[src/rtl/d8_fetch.sv]
`default_nettype none
// ============================================================================
//  Module   : d8_fetch
//  Purpose  : Instruction fetch stage of the dumb8 pipeline. Owns the program
//             counter, drives a synchronous-read instruction memory and fills
//             the LI/DI pipeline latch. Honours the hazard-handler stall (en)
//             and the execute-stage jump redirect (br_valid/br_target). A
//             one-entry skid register preserves the in-flight memory word
//             when a stall arrives while a read is outstanding.
//  Ports    : sys_clk, sys_rst (async, active high)
//             en          - advance enable (1 = LI/DI may load)
//             br_valid    - jump taken, br_target = destination
//             imem_adr    - memory address (= pc)
//             imem_en     - read strobe, data returns next cycle
//             imem_dat    - read data {op, a, b, c}
//             li_di_op/a/b/c - registered LI/DI latch
//  Revision : 1.0 - initial release
// ============================================================================
module d8_fetch (
  input  logic        sys_clk,
  input  logic        sys_rst,
  input  logic        en,
  input  logic        br_valid,
  input  logic [7:0]  br_target,
  output logic [7:0]  imem_adr,
  output logic        imem_en,
  input  logic [31:0] imem_dat,
  output logic [7:0]  li_di_op,
  output logic [7:0]  li_di_a,
  output logic [7:0]  li_di_b,
  output logic [7:0]  li_di_c
);

  localparam logic [31:0] C_NOP = 32'h0000_0000;

  logic [7:0]  r_pc;
  logic        r_pend;      // read issued last cycle, imem_dat valid now
  logic        r_skid_v;
  logic [31:0] r_skid_dat;
  logic [31:0] r_li_di;

  assign imem_adr = r_pc;
  // Gated by reset so no read strobe escapes while state is being cleared.
  assign imem_en  = ~sys_rst & ~br_valid & en;

  assign li_di_op = r_li_di[31:24];
  assign li_di_a  = r_li_di[23:16];
  assign li_di_b  = r_li_di[15:8];
  assign li_di_c  = r_li_di[7:0];

  always_ff @(posedge sys_clk or posedge sys_rst) begin
    if (sys_rst) begin
      r_pc       <= 8'h00;
      r_pend     <= 1'b0;
      r_skid_v   <= 1'b0;
      r_skid_dat <= C_NOP;
      r_li_di    <= C_NOP;
    end else if (br_valid) begin
      // Flush: discard both the outstanding read and any skidded word.
      r_li_di  <= C_NOP;
      r_pc     <= br_target;
      r_pend   <= 1'b0;
      r_skid_v <= 1'b0;
    end else if (en) begin
      if (r_skid_v)
        r_li_di <= r_skid_dat;
      else if (r_pend)
        r_li_di <= imem_dat;
      else
        r_li_di <= C_NOP;
      r_skid_v <= 1'b0;
      r_pend   <= 1'b1;
      r_pc     <= r_pc + 8'd1;   // 8-bit modulo wrap
    end else begin
      // Hold: park the word returning this cycle so it is not lost.
      if (r_pend) begin
        r_skid_dat <= imem_dat;
        r_skid_v   <= 1'b1;
        r_pend     <= 1'b0;
      end
    end
  end

endmodule
`default_nettype wire

[config.mk]
export PLATFORM = asap7
export DESIGN_NAME = d8_fetch
export DESIGN_NICKNAME = d
export VERILOG_FILES = /design/src/rtl/d8_fetch.sv
export SDC_FILE = /design/constraint.sdc
export NUM_CORES = 1
export LEC_CHECK = 0
export ABC_AREA = 1
export BUFFER_PORTS_ARGS = -buffer_cell BUFx2_ASAP7_75t_R
export CORE_MARGIN = 1
export CORE_UTILIZATION = 35
export CORNER = TC
export CTS_BUF_LIST = BUFx4_ASAP7_75t_R
export CTS_CLUSTER_SIZE = 12
export DETAILED_ROUTE_END_ITERATION = 8
export PLACE_DENSITY = 0.56
export RECOVER_POWER = 100
export SLEW_MARGIN = 20
export SYNTH_ARGS = -nofsm -noshare
export SYNTH_HDL_FRONTEND = slang
export SYNTH_SLANG_ARGS = --single-unit
export TNS_END_PERCENT = 20
[constraint.sdc]
# times in ps, capacitances in fF
create_clock -name sys_clk -period 210 [get_ports sys_clk]
set_clock_uncertainty 15 [all_clocks]
set_input_delay 21 -clock sys_clk [delete_from_list [all_inputs] [get_ports sys_clk]]
set_output_delay 21 -clock sys_clk [all_outputs]
set_load 1 [all_outputs]
==> results.yml, run 1 <==
global_route:
  overflow: 0
  grt_pass1_wl_um: 2071
  grt_max_degree: 75
  grt_pass1_vias: 4375
  grt_usage_pct: 7.657
route:
  antenna_left: 0
  routedWlPerCell_um: 1.674
  drc: 0
  routed_wl_um: 1244
  drt_iter0_drc: 82
  via_per_inst: 5.964
  vias: 4431
  dr.pass1.iters: 4
finish:
  final_cell_mix: "197 x BUFx2, 74 x DFFASRHQNx1, 74 x TIEHIx1, 65 x INVx1, 36 x AOI22x1"
  syn2layout_area_growth_pct: 43.09
  drive_gt1_share_pct: 43.95
  antennaDiodeCount: 0
  final_cells: 743
  postLayoutCoreUtil_pct: 51.59
  layout.nets: 694
  layout_commonest_cell: "BUFx2"
clock_tree:
  clock_latency_ps: 62
  tritoncts: "done"
  cts_buffers: 9
  clk_pin_slew_ps: 21
  root_buffer: "BUFx4"
  clk_path_buf_depth: 2
  cts.sinks: 74
  htreeDepth: 3
timing:
  setup_ws_ps: -6.039
  setup-tns-final_ps: -21.72
  setup_viol: 5
  slew_headroom_pct: -1.464
  min_period_ps: 216.0
  timing.final.crit_share_pct: 102.9
  rsz0062_at_grt: "yes"
  slew_viol_final: 75
  fmax_ghz: 4.629
  hold_violations: 0
  tightest_slew_ps: 324.7
worst_hold_path:
  hold_path.class: "primary input to register"
  whs_path_depth: 5
  worstHoldEndpoint: "imem_adr[7]"
  min_from: "br_valid"
floorplan:
  fp.dieW_um: 14.47
  rows: 45
  die_area_sq_um: 209.3
  die_h_um: 14.47
  start_util_pct: 36.06
  core_region_area_sq_um: 150.9
  io_pins: 85
worst_setup_path:
  worst_setup_path_end_kind: "output port"
  slowest_delay_ps: 67
  crit_fanout: 2
  worstPathArrival_ps: 180
  r2r-end: "imem_adr[2]"
  cp_cell_sequence: "BUFx3 -> INVx2 -> BUFx3"
  timing.rr.start: "imem_adr[0]"
  path_class: "register to output port"
  cp_slowest_cell: "DFFASRHQNx1"
  cp.required_ps: 174
  start_kind: "register"
  worstRegToRegCells: 4
  crit_top_cell: "BUFx3"
  r2r_slack_ps: 3
synthesis:
  yosys_warnings: 1
  netlist_area_sq_um: 54.41
  postSynthCellCount: 351
  ys_types: 24
  syn_avg_cell_area_sq_um: 0.1550
  seq_area_frac_synth_pct: 51.55
  ys_ff_latch: 74
power_and_ir_drop:
  p_leak_uw: 0.05430
  ir_drop_v: 0.003206
  powerDensity_nw_per_um2: 11330
  power_uw: 881.7
placed_design:
  globalplace.congestion: 0.5273
  dp_slack_ps: -10.53
  portBuffers: 84
  hpwlAfterDp_um: 796.4
  dp_cells: 595
outcome:
  violations: "max-slew violations, negative setup slack"
  status: "finished with violations"
flow_run:
  cap_violations: 0
how the worst max path moves through the flow:
stage                      from             end  cells after the start
finish              imem_adr[0]     imem_adr[0]                      3
global route        imem_adr[0]     imem_adr[0]                      3
CTS                 imem_adr[1]     imem_adr[1]                      3
detailed placement     br_valid   r_skid_dat[0]                      5
global placement       br_valid  r_skid_dat[29]                      5
floorplan           imem_adr[0]     imem_adr[4]                      4
cells in the mapped netlist, drive strengths merged:
master | instances | area share [%]
BUF | 23 | 4.9
NAND2 | 7 | 1.2
DFFASRHQN | 74 | 52
NOR2 | 12 | 2.1
OAI22 | 32 | 8.6
INV | 80 | 6.7
AND3 | 32 | 5.1
AOI22 | 36 | 9.6
OAI21 | 7 | 1.5
AND2 | 3 | 0.59
TIEHI | 1 | 0.080
AO21 | 38 | 6.4
AO22 | 4 | 0.96
XOR2 | 2 | 0.59
area by class of cell:
class                   count  area [sq um]
fillers                   793         73.05
flip-flops and latches     74         28.05
multi-input cells         173         20.12
repair buffers            238         18.62
inverters                  80         3.820
tie cells                  74         3.237
well taps                  90         2.624
clock buffers              13         1.327
clock inverters             1       0.05832
through the flow:
stage | hold WS (ps) | area, sq um
global placement | 30.67 | 66.11
detailed placement | 30.77 | 66.11
global route | 7.481 | 77.86
finish | 10.02 | 77.86
CTS | 2.117 | 77.41
floorplan | 11.04 | 57.62
metal layers:
metal	routed length, um	global-route usage [%]	vias to the layer above
M6	0	0	0
M7	0	0	-
M2	487	17.36	2417
M3	596	14.79	266
M5	53	3.163	0
M4	107	2.282	53
M1	-	-	1695
sequential cells by signal, indices dropped and copies added (netlist names):
| signal | cells |
|---|---|
| imem_adr | 8 |
| r_skid_v | 1 |
| r_pend | 1 |
| r_li_di | 32 |
| r_skid_dat | 32 |
cell families after synthesis:
logic type             share of synthesized area [%]
AO/OA/AOI/OAI                                  27.06
buffers and inverters                          11.60
flip-flops                                     51.55
AND/OR/NAND/NOR                                9.110
XOR/XNOR                                      0.5895
other                                        0.08039
timing repair:
item | CTS | global route
setup buffers | 11 | 4
hold endpoints to repair | 147 | 0
hold buffers | 120 | 0
resized for setup | 16 | 8
pin swaps | 0 | 1
setup endpoints to repair | 23 | 39
critical path, delay by kind of cell (launching register included):
kind,cells,cell delay (ps)
DFF,1,67
buffers and inverters,3,51
report_power, final:
part / switching (uW) / internal [uW] / leakage [uW]
logic: 141 / 129 / 0.0411
registers: 18.5 / 350 / 0.0116
clock network: 132 / 112 / 0.00160
Power figures use the tool's default switching activity.
==> run 2: changes to the inputs <==
CORE_MARGIN = 1.5   (was 1)
REMOVE_ABC_BUFFERS = 1   (was default)
==> run 2 against run 1 <==
  * The flow finishes with violations (negative setup slack)
  * Register-to-register slack worse by 3 ps
  * Design area grew 1.0%
  * Count of clock-buffer cells in the layout shrank 4
  * Maximum frequency shrank 0.90%
  * Clock power fell by 2%
  * Critical path depth stayed put
  * Via count unchanged
  * Hold slack lost 4.5 ps
  * Die area increased by 14%
  * Worst setup slack got worse by 2.0 ps
  * Total power is essentially flat
  * Global-route usage is 0.94 points lower
  * Critical endpoint is now imem_adr[4]
  * Largest power group unchanged
==> results.yml, run 2 (synthesis results as in run 1) <==
outcome:
  status: "finished with violations"
  violations: "negative setup slack"
finish:
  drive_gt1_share_pct: 44.59
  syn2layout_area_growth_pct: 44.56
  antennaDiodeCount: 0
  layout.nets: 705
  final_cell_mix: "188 x BUFx2, 74 x DFFASRHQNx1, 74 x TIEHIx1, 68 x INVx1, 54 x BUFx3"
  layout_commonest_cell: "BUFx2"
worst_setup_path:
  cp_slowest_cell: "DFFASRHQNx1"
  cp-endpoint: "imem_adr[4]"
  cp-startpoint: "imem_adr[4]"
  slowest_delay_ps: 65
  path_class: "register to output port"
  timing.rr.start: "imem_adr[0]"
  crit_family: "flip-flops"
  crit_top_cell: "BUFx3"
  cp_cell_sequence: "BUFx3 -> INVx2 -> BUFx3"
  r2r-end: "imem_adr[3]"
  worstPathArrival_ps: 182
  worst_setup_path_end_kind: "output port"
  cp_num_buf_inv: 3
  cp.required_ps: 174
  crit_fanout: 3
  crit_cells: 3
  r2r_slack_ps: 0.1
  worstRegToRegCells: 5
  start_kind: "register"
clock_tree:
  clk_path_buf_depth: 2
  cts.sinks: 74
  htreeDepth: 3
  tritoncts: "done"
  root_buffer: "BUFx4"
  clk_pin_slew_ps: 24
  cts_buffers: 9
  clock_latency_ps: 64
timing:
  setup_ws_ps: -8.000
  hold_violations: 0
  slew_headroom_pct: 45.03
  setup-tns-final_ps: -26.38
  min_period_ps: 218.0
  fmax_ghz: 4.587
  rsz0062_at_grt: "yes"
  setup_viol: 5
  timing.final.crit_share_pct: 103.8
  tightest_slew_ps: 175.9
  slew_viol_final: 0
floorplan:
  die_h_um: 15.47
  rows: 45
  core_region_area_sq_um: 150.9
  start_util_pct: 36.06
  io_pins: 85
  fp.dieW_um: 15.47
  die_area_sq_um: 239.3
global_route:
  grt_max_degree: 40
  overflow: 0
  grt_pass1_vias: 4321
  grt_usage_pct: 6.721
  grt_pass1_wl_um: 2104
route:
  drt_iter0_drc: 69
  antenna_left: 0
  dr.pass1.iters: 4
  routed_wl_um: 1267
  vias: 4431
  routedWlPerCell_um: 1.676
  via_per_inst: 5.861
  drc: 0
worst_hold_path:
  hold_path.class: "primary input to register"
flow_run:
  cap_violations: 0
power_and_ir_drop:
  p_leak_uw: 0.05542
  ir_drop_v: 0.003052
  powerDensity_nw_per_um2: 11210
placed_design:
  globalplace.congestion: 0.5275
  hpwlAfterDp_um: 829.1
  portBuffers: 84
  dp_slack_ps: 1.000
run 2: cell types whose count changed in the layout (fill, tap and decap cells not counted), sizes merged:
| cell | change |
|---|---|
| BUF | +7 |
| INV | +6 |
run 2: per-layer routing:
layer  share of wire, %  global-route usage, %  vias up  wire (um)
M7                    0                      0        -          0
M5                  4.1                  2.774        0         52
M2                   41                  15.34     2428        517
M4                  8.6                  2.241       46        109
M3                   46                  12.62      238        588
M1                    -                      -     1719          -
M6                    0                      0        0          0
run 2: worst min-delay path by stage:
| stage | start | endpoint | slack [ps] | depth (start not counted) |
|---|---|---|---|---|
| after floorplan | imem_dat[0] | r_li_di[0] | 11 | 2 |
| after global placement | sys_rst | r_li_di[25] | 27 | 2 |
| after detailed placement | sys_rst | r_li_di[25] | 28 | 2 |
| after CTS | sys_rst | imem_adr[1] | 3 | 5 |
| after global routing | br_valid | r_skid_v | 3 | 4 |
| final | br_valid | r_skid_v | 6 | 4 |
run 2: power breakdown:
group	leakage, uW	internal, uW	switching, uW
Clock	0.00151	87.5	149
Combinational	0.0423	135	143
Sequential	0.0116	350	17.4
run 2: repair_timing:
| item | CTS | global route |
|---|---|---|
| endpoints found under the hold margin | 109 | 0 |
| setup buffers | 13 | 10 |
| pin swaps | 0 | 3 |
| hold buffers | 121 | 0 |
| setup endpoints to repair | 19 | 47 |
| resized for setup | 17 | 18 |
run 2: layout make-up:
cell class,instances,area (sq um)
inverters,80,3.776
tie cells,74,3.237
clock buffers,9,0.9185
repair buffers,249,19.48
flip-flops and latches,74,28.05
clock inverters,7,0.4520
fillers,798,72.24
multi-input cells,173,20.12
well taps,90,2.624
run 2: worst reg2reg max path, delay by kind of cell (launching register included):
kind / cells / stage delay, ps
buffers and inverters: 1 / 27
DFF: 1 / 64
AOI/OAI and AO/OA: 1 / 18
and+or+nand+nor: 2 / 35
xor gates and xnor gates: 1 / 35
run 2: per-stage QoR:
step | utilization [%] | total power, uW | instances | hold WS, ps | area (sq um)
6_report | 52.13 | 881.5 | 756 | 5.572 | 78.66
5_1_grt | 52.13 | 919.2 | 756 | 3.175 | 78.66
4_1_cts | 51.49 | 878.9 | 746 | 2.916 | 77.70
2_1_floorplan | - | 525.2 | 401 | 11.08 | 54.95
3_5_place_dp | 43.85 | 590.6 | 597 | 28.04 | 66.16
3_3_place_gp | 43.85 | 589.4 | 597 | 27.27 | 66.16
==> run 3: changes to the inputs <==
CORE_MARGIN = default   (was 1.5)
==> run 3 against run 2 <==
  * The run ends with max-slew violations, negative setup slack unresolved
  * Design area decreased by 1.2%
  * Worst setup slack got worse by 2.3 ps
  * Final cell count decreased by 1.3%
  * Sequential power about the same
  * Total power increased by 0.46%
  * Hold slack improved by 4.2 ps
  * Count of clock-buffer cells in the layout increased by 3
  * Critical endpoint is now imem_adr[3]
  * Largest power group unchanged
==> results.yml, run 3 (synthesis results as in run 1) <==
timing:
  slew_headroom_pct: -2.698
  hold_violations: 0
  min_period_ps: 220.3
  setup_viol: 14
  slew_viol_final: 75
  setup-tns-final_ps: -52.04
  rsz0062_at_grt: "yes"
  tightest_slew_ps: 328.6
  fmax_ghz: 4.539
  timing.final.crit_share_pct: 104.9
  setup_ws_ps: -10.32
outcome:
  violations: "max-slew violations, negative setup slack"
  status: "finished with violations"
worst_setup_path:
  path_class: "register to register"
  crit_fanout: 4
  worstRegToRegCells: 5
  start_kind: "register"
  worst_setup_path_end_kind: "register"
  worstPathArrival_ps: 254
  cp.required_ps: 244
route:
  wl_m4_um: 117
  wl_m2_um: 492
  routed_wl_um: 1240
  vias: 4520
  wl_m3_um: 591
  via_per_inst: 6.059
  antenna_left: 0
  dr.pass1.iters: 3
  drc: 0
  drt_iter0_drc: 96
  routedWlPerCell_um: 1.662
finish:
  final_cell_mix: "196 x BUFx2, 74 x DFFASRHQNx1, 74 x TIEHIx1, 68 x INVx1"
  layout_commonest_cell: "BUFx2"
  syn2layout_area_growth_pct: 42.84
  antennaDiodeCount: 0
  layout.nets: 695
  final_cells: 746
  nFillCells: 817
  drive_gt1_share_pct: 43.45
  postLayoutCoreUtil_pct: 51.51
worst_hold_path:
  whs_path_depth: 6
  hold_path.class: "primary input to register"
clock_tree:
  cts_buffers: 9
  clock_latency_ps: 64
  htreeDepth: 3
  cts.sinks: 74
  clk_path_buf_depth: 2
  root_buffer: "BUFx4"
  clk_pin_slew_ps: 22
  tritoncts: "done"
global_route:
  grt_usage_pct: 7.407
  grt_pass1_wl_um: 2012
  grt_max_degree: 75
  grt_pass1_vias: 4296
  overflow: 0
placed_design:
  globalplace.congestion: 0.5077
  dp_slack_ps: -0.9689
  portBuffers: 84
  hpwlAfterDp_um: 768.1
  dp_cells: 597
floorplan:
  die_h_um: 14.47
  rows: 45
  start_util_pct: 36.06
  io_pins: 85
  core_region_area_sq_um: 150.9
  die_area_sq_um: 209.3
  fp.dieW_um: 14.47
power_and_ir_drop:
  powerDensity_nw_per_um2: 11390
  p_leak_uw: 0.05405
  power_uw: 885.6
  ir_drop_v: 0.003111
flow_run:
  cap_violations: 0
[run 3: layout make-up]
class	instances	area (sq um)	share of cell area, %
well taps	90	2.624	3.376
tie cells	74	3.237	4.164
clock buffers	12	1.225	1.576
repair buffers	239	18.55	23.86
clock inverters	4	0.2479	0.3189
inverters	80	3.791	4.877
flip-flops and latches	74	28.05	36.09
multi-input cells	173	20.00	25.74
[run 3: report_power, final]
| group | switching, uW | internal, uW | total [uW] |
|---|---|---|---|
| sequential | 18.3 | 350 | 368 |
| combinational | 140 | 127 | 268 |
| clock | 142 | 107 | 250 |
[run 3: stage by stage]
step | hold slack [ps] | instance area (sq um)
3_5_place_dp | 31.05 | 66.16
5_1_grt | 6.806 | 77.73
6_report | 9.726 | 77.73
2_1_floorplan | 11.08 | 54.95
3_3_place_gp | 30.11 | 66.16
4_1_cts | 1.585 | 77.55
[run 3: worst paths after layout]
check                           slack (ps)    startpoint        endpoint
worst min-delay path                    10  br_target[7]     imem_adr[7]
worst max-delay path                   -10   imem_adr[0]     imem_adr[3]
worst min register to register          42    r_li_di[5]      r_li_di[5]
max in group asynchronous               44       sys_rst  r_skid_dat[18]
worst max register to register         -10   imem_adr[0]     imem_adr[3]
min in group asynchronous               75       sys_rst      r_li_di[4]
[run 3: worst max-delay path: stages, from the launching register on]
cell	delay [ps]
DFFASRHQNx1	65
BUFx3	25
NOR2x1	25
NAND2x1	20
XOR2x2	36
AO21x1	19
[run 3: metal layers]
metal / global-route usage [%] / vias to the layer above / part of all wire [%]
M7: 0 / - / 0
M6: 0 / 0 / 0
M4: 3.282 / 40 / 9.4
M1: - / 1699 / -
M5: 2.102 / 0 / 3.1
M2: 16.36 / 2544 / 40
M3: 14.56 / 237 / 48
[run 3: timing repair]
item,4_1_cts,5_1_grt
endpoints found under the hold margin,147,0
hold buffers,121,0
pin swaps,1,0
setup buffers,12,2
resized for setup,15,8
endpoints found under the setup margin,22,28
